--- config.mk ---
export PLATFORM = ihp-sg13g2
export DESIGN_NAME = ex_branch_resolve_stage_flat
export DESIGN_NICKNAME = d
export VERILOG_FILES = /design/src/rtl/ex_branch_resolve_stage_if.sv /design/src/rtl/ex_branch_resolve_stage.sv /design/src/flat_wrapper.sv
export SDC_FILE = /design/constraint.sdc
export NUM_CORES = 1
export LEC_CHECK = 0
export ABC_AREA = 1
export BUFFER_PORTS_ARGS = -buffer_cell sg13g2_buf_4
export CORE_ASPECT_RATIO = 1.2
export CORE_UTILIZATION = 55
export DETAILED_ROUTE_END_ITERATION = 7
export PLACE_DENSITY = 0.89
export SLEW_MARGIN = 20
export SYNTH_ARGS = -nofsm -noshare
export SYNTH_HDL_FRONTEND = slang
export SYNTH_SLANG_ARGS = --single-unit
export TNS_END_PERCENT = 20
--- constraint.sdc ---
create_clock -name CLK -period 3.5 [get_ports CLK]
set_clock_uncertainty 0.2 [all_clocks]
set_input_delay 0.175 -clock CLK [delete_from_list [all_inputs] [get_ports CLK]]
set_output_delay 0.175 -clock CLK [all_outputs]
set_load 0.1 [all_outputs]
--- src/rtl/ex_branch_resolve_stage_if.sv ---
// EX -> branch-resolve -> MEM bundle.
// The master side is the EX/MEM environment. The slave side is the resolve stage.
interface ex_branch_resolve_stage_if #(
  parameter int XLEN = 32,
  parameter int RD_W = 5
);
  logic            IN_VALID;
  logic            IN_READY;
  logic [XLEN-1:0] ALU_RESULT;
  logic            ZERO_FLAG;
  logic            SLTU_FLAG;
  logic [XLEN-1:0] PC;
  logic [XLEN-1:0] IMM;
  logic            IS_BRANCH;
  logic            IS_JAL;
  logic            IS_JALR;
  logic [2:0]      FUNCT3;
  logic [RD_W-1:0] RD;
  logic            REG_WE;
  logic            MEM_RD;
  logic            MEM_WR;
  logic [XLEN-1:0] STORE_DATA;
  logic            FLUSH;
  logic            OUT_VALID;
  logic            OUT_READY;
  logic [XLEN-1:0] OUT_RESULT;
  logic [XLEN-1:0] OUT_STORE_DATA;
  logic [RD_W-1:0] OUT_RD;
  logic            OUT_REG_WE;
  logic            OUT_MEM_RD;
  logic            OUT_MEM_WR;
  logic [2:0]      OUT_FUNCT3;
  logic            REDIRECT;
  logic [XLEN-1:0] REDIRECT_PC;
  logic            ILLEGAL_BR;

  modport master (
    output IN_VALID, ALU_RESULT, ZERO_FLAG, SLTU_FLAG, PC, IMM, IS_BRANCH, IS_JAL,
           IS_JALR, FUNCT3, RD, REG_WE, MEM_RD, MEM_WR, STORE_DATA, FLUSH, OUT_READY,
    input  IN_READY, OUT_VALID, OUT_RESULT, OUT_STORE_DATA, OUT_RD, OUT_REG_WE,
           OUT_MEM_RD, OUT_MEM_WR, OUT_FUNCT3, REDIRECT, REDIRECT_PC, ILLEGAL_BR
  );

  modport slave (
    input  IN_VALID, ALU_RESULT, ZERO_FLAG, SLTU_FLAG, PC, IMM, IS_BRANCH, IS_JAL,
           IS_JALR, FUNCT3, RD, REG_WE, MEM_RD, MEM_WR, STORE_DATA, FLUSH, OUT_READY,
    output IN_READY, OUT_VALID, OUT_RESULT, OUT_STORE_DATA, OUT_RD, OUT_REG_WE,
           OUT_MEM_RD, OUT_MEM_WR, OUT_FUNCT3, REDIRECT, REDIRECT_PC, ILLEGAL_BR
  );
endinterface

--- src/rtl/ex_branch_resolve_stage.sv ---
// Branch/jump resolution after the ALU.
// Includes a 2-entry EX/MEM skid FIFO and a registered one-cycle fetch redirect.
module ex_branch_resolve_stage #(
  parameter int XLEN = 32,
  parameter int RD_W = 5
) (
  input logic                    CLK,
  input logic                    RESET,
  ex_branch_resolve_stage_if.slave bus
);

  typedef struct packed {
    logic [XLEN-1:0] result;
    logic [XLEN-1:0] store_data;
    logic [RD_W-1:0] rd;
    logic            reg_we;
    logic            mem_rd;
    logic            mem_wr;
    logic [2:0]      funct3;
  } entry_t;

  entry_t          mem_q [2];
  entry_t          entry_d;
  entry_t          head;
  logic [1:0]      cnt_q, cnt_d;
  logic            rd_ptr_q, rd_ptr_d;
  logic            wr_ptr_q, wr_ptr_d;
  logic            redir_q, redir_d;
  logic [XLEN-1:0] redir_pc_q, redir_pc_d;
  logic            ill_q, ill_d;

  logic            in_ready, push, pop, cond, bad_f3, taken, is_jump;
  logic [XLEN-1:0] target, link;

  // The redirect cycle is the wrong-path shadow slot.
  // A beat arriving in it is always swallowed, even when the FIFO is full.
  assign in_ready = (cnt_q != 2'd2) | redir_q;
  assign push     = bus.IN_VALID & in_ready & ~redir_q & ~bus.FLUSH;
  assign pop      = (cnt_q != 2'd0) & bus.OUT_READY;

  // BEQ/BNE see XOR and BLT/BGE see SLT, so both resolve on the zero flag.
  always_comb begin
    cond   = 1'b0;
    bad_f3 = 1'b0;
    case (bus.FUNCT3)
      3'b000:  cond = bus.ZERO_FLAG;
      3'b001:  cond = ~bus.ZERO_FLAG;
      3'b100:  cond = ~bus.ZERO_FLAG;
      3'b101:  cond = bus.ZERO_FLAG;
      3'b110:  cond = bus.SLTU_FLAG;
      3'b111:  cond = ~bus.SLTU_FLAG;
      default: bad_f3 = 1'b1;
    endcase
  end

  assign is_jump = bus.IS_JAL | bus.IS_JALR;
  assign taken   = is_jump | (bus.IS_BRANCH & cond);
  assign target  = bus.IS_JALR ? (bus.ALU_RESULT & {{(XLEN-1){1'b1}}, 1'b0})
                               : (bus.PC + bus.IMM);
  assign link    = bus.PC + XLEN'(4);

  always_comb begin
    entry_d.result     = is_jump ? link : bus.ALU_RESULT;
    entry_d.store_data = bus.STORE_DATA;
    entry_d.rd         = bus.RD;
    entry_d.reg_we     = bus.REG_WE & ~bus.IS_BRANCH;
    entry_d.mem_rd     = bus.MEM_RD;
    entry_d.mem_wr     = bus.MEM_WR;
    entry_d.funct3     = bus.FUNCT3;
  end

  always_comb begin
    cnt_d      = cnt_q;
    rd_ptr_d   = rd_ptr_q;
    wr_ptr_d   = wr_ptr_q;
    redir_d    = 1'b0;
    redir_pc_d = redir_pc_q;
    ill_d      = 1'b0;
    if (bus.FLUSH) begin
      cnt_d    = 2'd0;
      rd_ptr_d = 1'b0;
      wr_ptr_d = 1'b0;
    end else begin
      if (push) wr_ptr_d = ~wr_ptr_q;
      if (pop)  rd_ptr_d = ~rd_ptr_q;
      cnt_d = cnt_q + 2'(push) - 2'(pop);
      if (push && taken) begin
        redir_d    = 1'b1;
        redir_pc_d = target;
      end
      ill_d = push & bus.IS_BRANCH & bad_f3;
    end
  end

  always_ff @(posedge CLK or negedge RESET) begin
    if (!RESET) begin
      cnt_q      <= 2'd0;
      rd_ptr_q   <= 1'b0;
      wr_ptr_q   <= 1'b0;
      redir_q    <= 1'b0;
      redir_pc_q <= '0;
      ill_q      <= 1'b0;
      mem_q[0]   <= '0;
      mem_q[1]   <= '0;
    end else begin
      cnt_q      <= cnt_d;
      rd_ptr_q   <= rd_ptr_d;
      wr_ptr_q   <= wr_ptr_d;
      redir_q    <= redir_d;
      redir_pc_q <= redir_pc_d;
      ill_q      <= ill_d;
      if (push) mem_q[wr_ptr_q] <= entry_d;
    end
  end

  assign head               = mem_q[rd_ptr_q];
  assign bus.IN_READY       = in_ready;
  assign bus.OUT_VALID      = (cnt_q != 2'd0);
  assign bus.OUT_RESULT     = head.result;
  assign bus.OUT_STORE_DATA = head.store_data;
  assign bus.OUT_RD         = head.rd;
  assign bus.OUT_REG_WE     = head.reg_we;
  assign bus.OUT_MEM_RD     = head.mem_rd;
  assign bus.OUT_MEM_WR     = head.mem_wr;
  assign bus.OUT_FUNCT3     = head.funct3;
  assign bus.REDIRECT       = redir_q;
  assign bus.REDIRECT_PC    = redir_pc_q;
  assign bus.ILLEGAL_BR     = ill_q;

endmodule
--- src/flat_wrapper.sv ---
// flat-port wrapper written by rule: the top's interface ports become plain ports
module ex_branch_resolve_stage_flat 
#(
  parameter int XLEN = 32,
  parameter int RD_W = 5
)
  (CLK, RESET, bus_IN_VALID, bus_ALU_RESULT, bus_ZERO_FLAG, bus_SLTU_FLAG, bus_PC, bus_IMM, bus_IS_BRANCH, bus_IS_JAL, bus_IS_JALR, bus_FUNCT3, bus_RD, bus_REG_WE, bus_MEM_RD, bus_MEM_WR, bus_STORE_DATA, bus_FLUSH, bus_OUT_READY, bus_IN_READY, bus_OUT_VALID, bus_OUT_RESULT, bus_OUT_STORE_DATA, bus_OUT_RD, bus_OUT_REG_WE, bus_OUT_MEM_RD, bus_OUT_MEM_WR, bus_OUT_FUNCT3, bus_REDIRECT, bus_REDIRECT_PC, bus_ILLEGAL_BR);
  ex_branch_resolve_stage_if #(.XLEN(XLEN), .RD_W(RD_W)) bus_i ();
  input logic CLK;
  input logic RESET;
  input wire logic [$bits(bus_i.IN_VALID)-1:0] bus_IN_VALID;
  input wire logic [$bits(bus_i.ALU_RESULT)-1:0] bus_ALU_RESULT;
  input wire logic [$bits(bus_i.ZERO_FLAG)-1:0] bus_ZERO_FLAG;
  input wire logic [$bits(bus_i.SLTU_FLAG)-1:0] bus_SLTU_FLAG;
  input wire logic [$bits(bus_i.PC)-1:0] bus_PC;
  input wire logic [$bits(bus_i.IMM)-1:0] bus_IMM;
  input wire logic [$bits(bus_i.IS_BRANCH)-1:0] bus_IS_BRANCH;
  input wire logic [$bits(bus_i.IS_JAL)-1:0] bus_IS_JAL;
  input wire logic [$bits(bus_i.IS_JALR)-1:0] bus_IS_JALR;
  input wire logic [$bits(bus_i.FUNCT3)-1:0] bus_FUNCT3;
  input wire logic [$bits(bus_i.RD)-1:0] bus_RD;
  input wire logic [$bits(bus_i.REG_WE)-1:0] bus_REG_WE;
  input wire logic [$bits(bus_i.MEM_RD)-1:0] bus_MEM_RD;
  input wire logic [$bits(bus_i.MEM_WR)-1:0] bus_MEM_WR;
  input wire logic [$bits(bus_i.STORE_DATA)-1:0] bus_STORE_DATA;
  input wire logic [$bits(bus_i.FLUSH)-1:0] bus_FLUSH;
  input wire logic [$bits(bus_i.OUT_READY)-1:0] bus_OUT_READY;
  output wire logic [$bits(bus_i.IN_READY)-1:0] bus_IN_READY;
  output wire logic [$bits(bus_i.OUT_VALID)-1:0] bus_OUT_VALID;
  output wire logic [$bits(bus_i.OUT_RESULT)-1:0] bus_OUT_RESULT;
  output wire logic [$bits(bus_i.OUT_STORE_DATA)-1:0] bus_OUT_STORE_DATA;
  output wire logic [$bits(bus_i.OUT_RD)-1:0] bus_OUT_RD;
  output wire logic [$bits(bus_i.OUT_REG_WE)-1:0] bus_OUT_REG_WE;
  output wire logic [$bits(bus_i.OUT_MEM_RD)-1:0] bus_OUT_MEM_RD;
  output wire logic [$bits(bus_i.OUT_MEM_WR)-1:0] bus_OUT_MEM_WR;
  output wire logic [$bits(bus_i.OUT_FUNCT3)-1:0] bus_OUT_FUNCT3;
  output wire logic [$bits(bus_i.REDIRECT)-1:0] bus_REDIRECT;
  output wire logic [$bits(bus_i.REDIRECT_PC)-1:0] bus_REDIRECT_PC;
  output wire logic [$bits(bus_i.ILLEGAL_BR)-1:0] bus_ILLEGAL_BR;
  assign bus_i.IN_VALID = bus_IN_VALID;
  assign bus_i.ALU_RESULT = bus_ALU_RESULT;
  assign bus_i.ZERO_FLAG = bus_ZERO_FLAG;
  assign bus_i.SLTU_FLAG = bus_SLTU_FLAG;
  assign bus_i.PC = bus_PC;
  assign bus_i.IMM = bus_IMM;
  assign bus_i.IS_BRANCH = bus_IS_BRANCH;
  assign bus_i.IS_JAL = bus_IS_JAL;
  assign bus_i.IS_JALR = bus_IS_JALR;
  assign bus_i.FUNCT3 = bus_FUNCT3;
  assign bus_i.RD = bus_RD;
  assign bus_i.REG_WE = bus_REG_WE;
  assign bus_i.MEM_RD = bus_MEM_RD;
  assign bus_i.MEM_WR = bus_MEM_WR;
  assign bus_i.STORE_DATA = bus_STORE_DATA;
  assign bus_i.FLUSH = bus_FLUSH;
  assign bus_i.OUT_READY = bus_OUT_READY;
  assign bus_IN_READY = bus_i.IN_READY;
  assign bus_OUT_VALID = bus_i.OUT_VALID;
  assign bus_OUT_RESULT = bus_i.OUT_RESULT;
  assign bus_OUT_STORE_DATA = bus_i.OUT_STORE_DATA;
  assign bus_OUT_RD = bus_i.OUT_RD;
  assign bus_OUT_REG_WE = bus_i.OUT_REG_WE;
  assign bus_OUT_MEM_RD = bus_i.OUT_MEM_RD;
  assign bus_OUT_MEM_WR = bus_i.OUT_MEM_WR;
  assign bus_OUT_FUNCT3 = bus_i.OUT_FUNCT3;
  assign bus_REDIRECT = bus_i.REDIRECT;
  assign bus_REDIRECT_PC = bus_i.REDIRECT_PC;
  assign bus_ILLEGAL_BR = bus_i.ILLEGAL_BR;
  ex_branch_resolve_stage #(.XLEN(XLEN), .RD_W(RD_W)) u_core (.CLK(CLK), .RESET(RESET), .bus(bus_i));
endmodule
# [After elaboration in Yosys (flattened, before gate mapping)]
# Cells that the tools add are included.
[totals] latchBits=0 regBits=188 memories=0 ramBits=0 out_inout_bits=111 word_cells=81 input_bits=149 mem_bits_ro=0
[classes] bitwise_logic=20 n_eq_ne=6 mul=0 n_mux=18 n_div=0 reduce_logical=10 add_sub_neg=4 shifts=0 n_lt_le_gt_ge=3
[ops] op="two-way mux 75 bit" n=4
[ops] op="bitwise mux 150 bit" n=1
[ops] op="demux 75 bit (select 1 bit)" n=1
[ops] op="two-way mux 32 bit" n=2
[ops] op="adder 32 x 3 -> 32 bit (second input constant)" n=1
[ops] op="adder 32 bit" n=1
[ops] op="equality test 3 bit (second input constant)" n=4
[ops] op="AND 1 bit" n=8
[ops] op="two-way mux 1 bit" n=8
[ops] op="inverter 1 bit" n=7
[ops] op="nonzero test 2 bit" n=3
[ops] op="OR reduction 6 bit" n=1
[ops] op=">= comparator 2 bit (second input constant)" n=2
[ops] op="inverter 1 -> 2 bit" n=2
[ops] op="one-hot mux 1 bit (4 select lines)" n=1
[ops] op="OR reduction 2 bit" n=2
[ops] op="equality test 3 x 1 -> 1 bit (second input constant)" n=1
[ops] op="zero test 3 bit" n=1
[ops] op="bitwise OR 1 bit" n=3
[ops] op="adder 2 x 1 -> 2 bit" n=1
[ops] op="logical AND 1 bit" n=2
[ops] op="< comparator 2 x 1 -> 1 bit (second input constant)" n=1
[ops] op="two-way mux 2 bit" n=1
[ops] op="!= test 2 bit (second input constant)" n=1
[ops] op="2 further kinds" n=2

# [Longest topological paths before layout]
# Gate-level depths: netlist of the first run.
[depth] word_depth=8 ltp_mapped=37

# [Worst setup path after synthesis of the first run]
# No wires, ideal clock.
[synth_path] path_type="in2reg" from="input bus_PC[2]" to="register u_core.mem_q[74] (netlist name)" arrival_time_ns=2.553 setup_slack_ns=0.625 n_path_buf=0 path_stages=36 required_ns=3.178 path_cell_list="nand2_2 > nor2_2 > inv_2 > nor2_2 > inv_2 > nor2_2 > inv_2 > nor2_2 > inv_2 > nor2_2 > inv_2 > nor2_2 > inv_2 > nor2_2 > inv_2 > nor2_2 > inv_2 > nor3_2 > nand2_2 > nor2_2 > nand2_2 > nor3_2 > nand2_2 > nor2_2 > nand2_2 > nor2_2 > and2_2 > nand2_2 > nor2_2 > nand3_1 > nor2_2 > nand2_2 > nor2_2 > xor2_1 > a21oi_2 > a21oi_2"
[synth_between] elab_chain_cells=3
[synth_lines] element="from (decl)" line_no="flat_wrapper.sv:15" rtl="input wire logic [$bits(bus_i.PC)-1:0] bus_PC;"
[synth_lines] element="adder 32 x 3 -> 32 bit" line_no="ex_branch_resolve_stage.sv:60" rtl="assign link = bus.PC + XLEN'(4);"
[synth_lines] element="two-way mux 32 bit" line_no="ex_branch_resolve_stage.sv:63" rtl="entry_d.result = is_jump ? link : bus.ALU_RESULT;"
[synth_lines] element="bitwise mux 150 bit" line_no="ex_branch_resolve_stage.sv:112" rtl="if (push) mem_q[wr_ptr_q] <= entry_d;"
[synth_lines] element="to (signal, indexed assignment)" line_no="ex_branch_resolve_stage.sv:112"
[synth_lines] element="to (decl)" line_no="ex_branch_resolve_stage.sv:22" rtl="entry_t mem_q [2];"
# Every way passes these cells.
# A chain may end at the register's enable or synchronous reset.

# [Worst setup path in the final report of the first run]
[layout_path] from="input bus_PC[2]" to="register u_core.mem_q[149] (netlist name)"
# The elaborated chain is that of the path after synthesis.

==> metrics.cfg, run 1 <==
[power_and_ir_drop]
internal-power_mw=5.79
power_switching_mw=2.63
comb_power_share=0.303
peakVddDrop_uv=6300
clock_power_share=0.243
power_density_nw_per_um2=317
p_sw_frac=0.312
sequentialPowerShare=0.454
p_leak_nw=729

[worst_setup_path]
required_ps=3540
slowest_stage=nand3_1
cp-end-kind=flop
cp_common_cell=nor2_2
cp_max_fo=5
cp.arrival_ps=3380
path_class=input port to flop
cp-start-kind=input port
slowest_delay_ps=200

[die]
n_tap_cell=0
core_area_um2=33700
row_count=53
initial_utilization=0.557
dieArea_um2=48300
dieHeight_um=237
chipWidth_um=203
io_pins=260

[synthesis]
synth_xor_xnor_area_share=0.0186
synth_top_area_frac=0.492
synth_cell_type_count=27
synth.most_common_cell=nor2_1
synthFlopType=dfrbpq_1
postSynthAreaPerCell_um2=14.7
synth_area_leaders=dfrbpq_1 49%, a21oi_1 10%, nor2_1 8.3%
syn_inst=1272
synth_comb_area_leader=simple AND/OR/NAND/NOR gates
synth_area_um2=18700
synth-compound-area-share=0.148
yosys_warnings=1
yosysTopAreaCell=dfrbpq_1
synth.yosys.seq_area_share=0.492
syn_nets=1421
synth_common_cells=215 x nor2_1, 214 x a21oi_1, 188 x dfrbpq_1
synth.area.mux_share=0.0736
synth-simple-area-share=0.200
yosys_register_bits=188

[clock_network]
clock_sinks=188
cts_max_path_buffers=3
htree_levels=5
cts_buffers=49
clk_pin_slew_ps=30
cts_root_buf=buf_8
clk_latency_ps=370
cts_tree=built

[routing]
dr.pass1.iters=5
drc=0
vias=11300
viasPerCell=6.33
wire_per_inst_um=29.2
drt_iter0_drc=952
totalWireLength_mm=51.9
ant_nets=0

[timing]
whs_ps=26.8
worstMarginPinSlew_ps=410
max_freq_ghz=0.300
drv_fanout=1
rsz0062_at_grt=yes
finalMaxSlewViolations=0
fin_crit_ps=3340
finalSetupViolCount=0
fin_tns_setup_ps=0
slew_headroom=0.837
hold_violations=0
fin_crit_sh=0.954

[placement]
portBuffers=259
place.gp.congestion=0.574
hpwlAfterDp_mm=34.7

[global_routing]
antenna_found_initial=0
grt_pass1_vias=10700
grt-ovfl-total=0
grt_max_degree=17
grt_pass1_wl_mm=77.1
grt_use_total=0.140

[run_status]
violations=fanout limit
outcome=finished with violations

[min_path]
worstHoldPathType=input port to flop

[job]
maxCapViolCount=0

[final_layout]
area_delta_synth_final_pct=41.6
drive_gt1_frac=0.195
diodes=0
finish.net_count=1925

[stage by stage]
step | instance area, µm² | total power, mW | setup WS (ps) | std cells | util
2_1_floorplan | 18700 | 5.45 | 625 | 1272 | -
3_5_place_dp | 22900 | 6.21 | 135 | 1591 | 0.681
3_3_place_gp | 22900 | 6.14 | 270 | 1591 | 0.681
5_1_grt | 26500 | 8.67 | -150 | 1778 | 0.788
6_report | 26500 | 8.41 | 162 | 1778 | 0.788
4_1_cts | 26400 | 8.34 | 208 | 1763 | 0.784
[cell families after synthesis]
logic type / count (synthesis)
simple gates: 478
compound gates: 297
buf+inv: 209
flops: 188
mux: 76
xor+xnor: 24
[registers in the layout, indices dropped and copies added, names as in the netlist]
name / cells
u_core.mem_q: 150
u_core.bus.REDIRECT_PC: 32
u_core.cnt_q: 2
u_core.bus.ILLEGAL_BR: 1
u_core.bus.REDIRECT: 1
u_core.rd_ptr_q: 1
u_core.wr_ptr_q: 1
[cell usage in the layout, fill, tap and decap left out, types with 7 or more instances in the layout]
| cell | netlist | layout |
|---|---|---|
| a21o_1 | 11 | 11 |
| a21oi_1 | 214 | 213 |
| a22oi_1 | 14 | 14 |
| buf_1 | 61 | 135 |
| buf_16 | 0 | 16 |
| buf_4 | 0 | 259 |
| buf_8 | 0 | 33 |
| dfrbpq_1 | 188 | 188 |
| dlygate4sd3_1 | 0 | 119 |
| inv_1 | 139 | 143 |
| inv_2 | 9 | 9 |
| mux2_1 | 76 | 76 |
| nand2_1 | 150 | 150 |
| nand2_2 | 7 | 7 |
| nand2b_1 | 21 | 21 |
| nand3_1 | 22 | 22 |
| nor2_1 | 215 | 215 |
| nor2_2 | 14 | 14 |
| nor2b_1 | 10 | 10 |
| nor3_1 | 21 | 20 |
| o21ai_1 | 55 | 55 |
| xnor2_1 | 7 | 7 |
| xor2_1 | 17 | 17 |
[critical path: cells and delay by family]
| family | cells | cell delay (ps) |
|---|---|---|
| buf+inv | 9 | 430 |
| xor+xnor | 1 | 150 |
| compound gates | 2 | 150 |
| simple gates | 25 | 2460 |
[power by group through the flow]
stage / Combinational (mW) / Clock [mW] / Sequential [mW]
6_report: 2.55 / 2.04 / 3.82
5_1_grt: 2.68 / 2.14 / 3.85
4_1_cts: 2.50 / 2.04 / 3.80
3_5_place_dp: 2.39 / 0 / 3.81
3_3_place_gp: 2.34 / 0 / 3.80
2_1_floorplan: 1.42 / 0 / 4.04
[per-layer routing]
metal / global-route usage / routed length (µm) / up-vias
Metal5: 0 / 50 / -
Metal4: 0.00745 / 3890 / 8
Metal3: 0.195 / 21100 / 625
Metal2: 0.381 / 26800 / 5329
Metal1: - / - / 5301
[cell type report]
cell class,count,area (µm²)
multi-input combinational,875,8270
timing repair buffer,514,6690
fill,1171,7140
inverter,148,822
sequential,188,9210
clock inverter,4,21.8
clock buffer,49,1500
[timing repair]
item	in CTS	in global routing
hold endpoints to repair	198	2
setup endpoints to repair	0	3
setup buffers	0	15
gates resized for setup	0	2
hold buffers	119	1
[final timing paths]
check | startpoint | endpoint | slack (ps) | cells past startpoint
setup reg to reg | u_core.cnt_q[1]$_DFF_PN0_ | u_core.bus.REDIRECT_PC[5]$_DFFE_PN0P_ | 950 | 12
setup / recovery | bus_PC[2] | u_core.mem_q[149]$_DFFE_PN0P_ | 160 | 37
min in group asynchronous | RESET | u_core.mem_q[21]$_DFFE_PN0P_ | 190 | 2
hold reg to reg | u_core.mem_q[77]$_DFFE_PN0P_ | u_core.mem_q[77]$_DFFE_PN0P_ | 100 | 2
hold / removal | bus_PC[7] | u_core.mem_q[125]$_DFFE_PN0P_ | 30 | 5
max in group asynchronous | RESET | u_core.mem_q[122]$_DFFE_PN0P_ | 1940 | 6
(Power assumes the default switching activity.)
==> inputs of run 2 (changes only) <==
- ABC_AREA: 1 -> not set
- BUFFER_PORTS_ARGS: -buffer_cell sg13g2_buf_4 -> -buffer_cell sg13g2_buf_2
- CORE_UTILIZATION: 55 -> 56
- PLACE_DENSITY: 0.89 -> 0.9
==> metrics.cfg, run 2 <==
[clock_network]
cts_resized=0  ; unchanged
htree_levels=5  ; unchanged
cts_max_path_buffers=3  ; unchanged
cts_root_buf=buf_8
clock_sinks=188  ; unchanged
cts_post_setup_buffers_inserted=0  ; unchanged
cts_tree=built
clk_latency_ps=370  ; about the same
cts_buffers=49  ; unchanged
clk_pin_slew_ps=30  ; about the same
hold_buffers=105  ; -12%

[routing]
dr.pass1.iters=5  ; unchanged
totalWireLength_mm=50.3  ; -3.1%
route.metal4.wl_mm=3.83  ; -1.6%
ant_nets=0  ; unchanged
drc=0  ; unchanged
metal3_length_mm=19.9  ; -6.0%
wire_per_inst_um=32.2  ; +10%
viasPerCell=6.71  ; +5.9%
route.layer.metal2.wl_mm=26.6  ; -0.84%
vias=10500  ; -7.1%
drt_iter0_drc=972  ; +2.1%

[global_routing]
grt_max_degree=17  ; unchanged
grt-ovfl-total=0  ; unchanged
antenna_found_initial=0  ; unchanged
grt_use_total=0.132  ; -0.00784
grt_pass1_wl_mm=75.8  ; -1.6%
grt_pass1_vias=10200  ; -4.4%

[power_and_ir_drop]
p_leak_nw=846  ; +16%
peakVddDrop_uv=3660  ; -42%
power_density_nw_per_um2=348  ; +9.7%

[synthesis]
synth_area_leaders=dfrbpq_1 47%, mux2_1 17%, o21ai_1 5.8%
syn_inst=1128  ; -11%
syn_nets=1277  ; -10%
synth_area_um2=19800  ; +5.6%
yosysTopAreaCell=dfrbpq_1
synth_common_cells=188 x dfrbpq_1, 180 x mux2_1, 126 x o21ai_1
synth.yosys.seq_area_share=0.466  ; -0.0260
synth_cell_type_count=33  ; +22%
synth_top_area_frac=0.466  ; -0.0260
yosys_register_bits=188  ; unchanged
postSynthAreaPerCell_um2=17.5  ; +19%
synthFlopType=dfrbpq_1
yosys_warnings=1  ; unchanged
synth.most_common_cell=dfrbpq_1

[final_layout]
area_delta_synth_final_pct=27.3
diodes=0  ; unchanged
largest_reg_flops=150  ; unchanged
drive_gt1_frac=0.202  ; +0.00727
final_common_cell=buf_2
top_register=u_core.mem_q
fill_cells=1383  ; +18%
finish.net_count=1708  ; -11%
final_util=0.722  ; -0.0659
final_cell_mix=261 x buf_2, 188 x dfrbpq_1, 180 x mux2_1

[worst_setup_path]
cp-start-kind=input port
slowest_delay_ps=430  ; +230 ps
cp_max_fo=5  ; unchanged
r2r_slack_ps=910  ; -40 ps
cp.arrival_ps=3170  ; -210 ps
slowest_stage=dlygate4sd3_1
cp-end-kind=flop
path_cells=dlygate4sd3_1 -> buf_2 -> a21o_1 -> a21oi_1 -> a221oi_1 -> o21ai_1 -> a21oi_1 -> o21ai_1 -> a221oi_1 -> o21ai_1 -> nand4_1 -> dlygate4sd3_1 -> nand3_1 -> dlygate4sd3_1
required_ps=3540  ; about the same
path_class=input port to flop

[timing]
hold_violations=0  ; unchanged
finalMaxSlewViolations=0  ; unchanged
drv_fanout=1  ; unchanged
rsz0062_at_grt=no
max_freq_ghz=0.320  ; +6.7%
fin_crit_ps=3130  ; -209 ps
fin_tns_setup_ps=0  ; unchanged
worstMarginPinSlew_ps=591  ; +181 ps
finalSetupViolCount=0  ; unchanged
slew_headroom=0.764  ; -0.0723
fin_crit_sh=0.894  ; -0.0597

[min_path]
worstHoldPathType=input port to flop

[placement]
portBuffers=259  ; unchanged
hpwlAfterDp_mm=34.6  ; -0.47%
place.gp.congestion=0.559  ; -2.6%

[die]
n_tap_cell=0  ; unchanged
row_count=54  ; +1.9%
initial_utilization=0.567  ; +0.0104
io_pins=260  ; unchanged
core_area_um2=34900  ; +3.6%
chipWidth_um=207  ; +1.5%
dieArea_um2=49700  ; +3.1%
dieHeight_um=241  ; +1.6%

[run_status]
outcome=finished with violations
violations=fanout limit

[job]
maxCapViolCount=0  ; unchanged

run 2: path summary, 6_finish.rpt:
kind / startpoint / end / cells past startpoint
worst max register to register: u_core.bus.REDIRECT$_DFF_PN0_ / u_core.bus.REDIRECT_PC[31]$_DFFE_PN0P_ / 8
worst min-delay path: bus_PC[14] / u_core.mem_q[57]$_DFFE_PN0P_ / 5
min in group asynchronous: RESET / u_core.mem_q[5]$_DFFE_PN0P_ / 2
max in group asynchronous: RESET / u_core.mem_q[97]$_DFFE_PN0P_ / 6
worst max-delay path: bus_IMM[0] / u_core.bus.REDIRECT_PC[31]$_DFFE_PN0P_ / 14
worst min register to register: u_core.mem_q[123]$_DFFE_PN0P_ / u_core.mem_q[123]$_DFFE_PN0P_ / 2
run 2: layout make-up:
cell class | instances | area, µm² | area share
clock buffers | 49 | 1500 | 0.0597
clock inverters | 4 | 21.8 | 0.000864
multi-input cells | 818 | 9430 | 0.374
flip-flops and latches | 188 | 9210 | 0.366
repair buffers | 472 | 4860 | 0.193
inverters | 30 | 165 | 0.00656
run 2: critical path, delay by kind of cell:
kind	cells	cell delay, ps
AOI/OAI and AO/OA	8	1560
and+or+nand+nor	2	160
buffers and inverters	4	1280
run 2: logic make-up (layout without fill, tap and decap cells):
group	count (synthesis)	in the layout	share of synthesized area
AND/OR/NAND/NOR	304	304	0.127
AO/OA/AOI/OAI	240	240	0.116
flip-flops	188	188	0.466
multiplexers	180	180	0.165
buffers and inverters	122	555	0.0577
XOR/XNOR	94	94	0.0690
run 2: per-stage QoR:
stage	hold WS, ps	instances	worst slack (ps)	cell area, µm²	power, mW
after CTS	0.915	1561	477	25200	8.70
after global placement	70.7	1403	1060	21900	6.47
after floorplan	33.0	1128	1240	19800	5.96
after detailed placement	76.2	1403	1020	21900	6.55
after global routing	27.9	1561	226	25200	9.02
final	17.3	1561	371	25200	8.76
run 2: metal layers:
layer / share of wire / vias up / GRT usage
Metal1: - / 4892 / -
Metal3: 0.39 / 552 / 0.182
Metal2: 0.53 / 5019 / 0.352
Metal5: 0.00042 / - / 0
Metal4: 0.076 / 4 / 0.0119
run 2: power breakdown:
part / switching [mW] / total, mW / internal (mW)
combinational: 1.89 / 2.70 / 0.813
sequential: 0.263 / 4.02 / 3.75
clock: 0.687 / 2.05 / 1.36
total: 2.84 / 8.76 / 5.93
==> inputs of run 3 (changes only) <==
- ABC_AREA: not set -> 1
- ABC_CLOCK_PERIOD_IN_PS: not set -> 3500
- CORE_ASPECT_RATIO: 1.2 -> 1.4
- CORE_UTILIZATION: 56 -> 55
- PLACE_DENSITY: 0.9 -> 0.89
==> metrics.cfg, run 3 (synthesis results as in run 1) <==
[routing]
drt_iter0_drc=899  ; -7.5%
drc=0  ; unchanged
dr.pass1.iters=5  ; unchanged
wire_per_inst_um=28.4  ; -12%
viasPerCell=6.25  ; -6.8%
vias=11200  ; +6.5%
ant_nets=0  ; unchanged
totalWireLength_mm=50.6  ; +0.70%

[clock_network]
cts_max_path_buffers=3  ; unchanged
cts_tree=built
clk_pin_slew_ps=30  ; about the same
cts_buffers=49  ; unchanged
htree_levels=5  ; unchanged
clk_latency_ps=370  ; about the same
clock_sinks=188  ; unchanged
cts_root_buf=buf_8

[timing]
drv_fanout=1  ; unchanged
fin_crit_ps=3460  ; +331 ps
max_freq_ghz=0.289  ; -9.6%
fin_crit_sh=0.989  ; +0.0946
worstMarginPinSlew_ps=489  ; -102 ps
worst_slack_ps=39.5  ; -331 ps
fin_tns_setup_ps=0  ; unchanged
slew_headroom=0.805  ; +0.0408
finalMaxSlewViolations=0  ; unchanged
finalSetupViolCount=0  ; unchanged
hold_violations=0  ; unchanged
whs_ps=25.5  ; +8.17 ps

[die]
n_tap_cell=0  ; unchanged
initial_utilization=0.559  ; -0.00798
dieHeight_um=253  ; +5.2%
dieArea_um2=48400  ; -2.7%
core_area_um2=33500  ; -3.9%
chipWidth_um=191  ; -7.5%
row_count=57  ; +5.6%
io_pins=260  ; unchanged

[worst_setup_path]
cp.arrival_ps=3500  ; +330 ps
crit_start=bus_PC[6]
slowest_delay_ps=370  ; -60 ps
path_class=input port to flop
cp_common_cell=nor2_2
required_ps=3540  ; about the same
cp_max_fo=4  ; -1
endpoint=u_core.mem_q[146]$_DFFE_PN0P_
slowest_stage=dlygate4sd3_1
cp-end-kind=flop
r2r_slack_ps=1000  ; +90 ps
ff2ff_path_depth=12  ; +4
cp-start-kind=input port
reg2reg_to=u_core.bus.REDIRECT_PC[3]$_DFFE_PN0P_
regToRegStartpoint=u_core.cnt_q[1]$_DFF_PN0_

[global_routing]
antenna_found_initial=0  ; unchanged
grt-ovfl-total=0  ; unchanged
grt_use_total=0.134  ; +0.00262
grt_max_degree=17  ; unchanged
grt_pass1_vias=10600  ; +3.6%
grt_pass1_wl_mm=75.9  ; +0.11%

[final_layout]
largest_reg_flops=150  ; unchanged
final_common_cell=buf_2
area_delta_synth_final_pct=34.4
multi_input_area_um2=8270  ; -12%
drive_gt1_frac=0.194  ; -0.00804
final_cell_mix=258 x buf_2, 215 x nor2_1, 212 x a21oi_1
finish.net_count=1932  ; +13%
seqCellArea_um2=9210  ; unchanged
diodes=0  ; unchanged
top_register=u_core.mem_q
fill_cells=1262  ; -8.7%
design_area_um2=25200  ; about the same

[power_and_ir_drop]
power.total_mw=8.21  ; -6.3%
internal-power_mw=5.61  ; -5.3%
comb_power_share=0.286  ; -0.022
power_switching_mw=2.60  ; -8.5%
p_leak_nw=765  ; -9.6%
power_density_nw_per_um2=326  ; -6.3%
peakVddDrop_uv=2640  ; -28%
p_sw_frac=0.316  ; -0.00735
sequentialPowerShare=0.465  ; +0.007
clock_power_share=0.249  ; +0.015

[run_status]
violations=fanout limit
outcome=finished with violations

[placement]
dpl_cell_area_um2=21500  ; -2.1%
hpwlAfterDp_mm=33.6  ; -2.9%
portBuffers=259  ; unchanged
place_ws_ps=286  ; -733 ps
place.gp.congestion=0.586  ; +4.8%

[job]
maxCapViolCount=0  ; unchanged

[min_path]
worstHoldPathType=input port to flop

run 3: cell types whose count changed in the layout (fill, tap and decap cells not counted), sizes merged, moves of 11 or more:
cell / change
nor2: +144
a21oi: +133
inv: +118
mux2: -104
o21ai: -71
xnor2: -57
nand2: +43
buf: +33
dlygate4sd3: +15
xor2: -13
nand2b: +11
run 3: worst min-delay path by stage:
stage / start / end / slack (ps) / cells after the start
final: bus_PC[30] / u_core.bus.REDIRECT_PC[30]$_DFFE_PN0P_ / 30 / 6
after global routing: bus_PC[24] / u_core.mem_q[142]$_DFFE_PN0P_ / 1 / 5
after global placement: u_core.bus.REDIRECT_PC[22]$_DFFE_PN0P_ / u_core.bus.REDIRECT_PC[22]$_DFFE_PN0P_ / 80 / 2
after detailed placement: u_core.bus.REDIRECT_PC[26]$_DFFE_PN0P_ / u_core.bus.REDIRECT_PC[26]$_DFFE_PN0P_ / 90 / 2
after CTS: bus_PC[24] / u_core.mem_q[142]$_DFFE_PN0P_ / 7 / 5
after floorplan: bus_FLUSH / u_core.cnt_q[1]$_DFF_PN0_ / 30 / 1
run 3: power groups by stage:
stage	logic, mW	registers, mW	clock network (mW)
3_3_place_gp	2.15	3.79	0
2_1_floorplan	1.42	4.04	0
4_1_cts	2.30	3.80	2.03
5_1_grt	2.47	3.85	2.14
3_5_place_dp	2.20	3.81	0
6_report	2.35	3.82	2.04
run 3: metrics by stage:
| stage | cells | utilization |
|---|---|---|
| final | 1785 | 0.751 |
| after global routing | 1785 | 0.751 |
| after CTS | 1759 | 0.745 |
| after detailed placement | 1586 | 0.641 |
| after global placement | 1586 | 0.641 |
| after floorplan | 1272 | - |
run 3: per-layer routing:
metal,GRT usage,wire [µm]
Metal5,0,0
Metal4,0.00452,3730
Metal3,0.190,20400
Metal2,0.361,26500
run 3: what timing repair did:
item,4_1_cts,5_1_grt
endpoints found under the setup margin,0,12
setup buffers,0,27
hold buffers,120,2
endpoints found under the hold margin,188,1
gates resized for setup,0,6
run 3: final cells by class:
cell class / instances / share of cell area
repair buffers: 521 / 0.212
clock inverters: 4 / 0.000865
inverters: 148 / 0.0328
flip-flops and latches: 188 / 0.366
multi-input cells: 875 / 0.328
clock buffers: 49 / 0.0597
run 3: worst max-delay path: cells and delay by family:
kind	cells	cell delay, ps
AND/OR/NAND/NOR	21	1970
buffers and inverters	15	1150
AO/OA/AOI/OAI	2	210
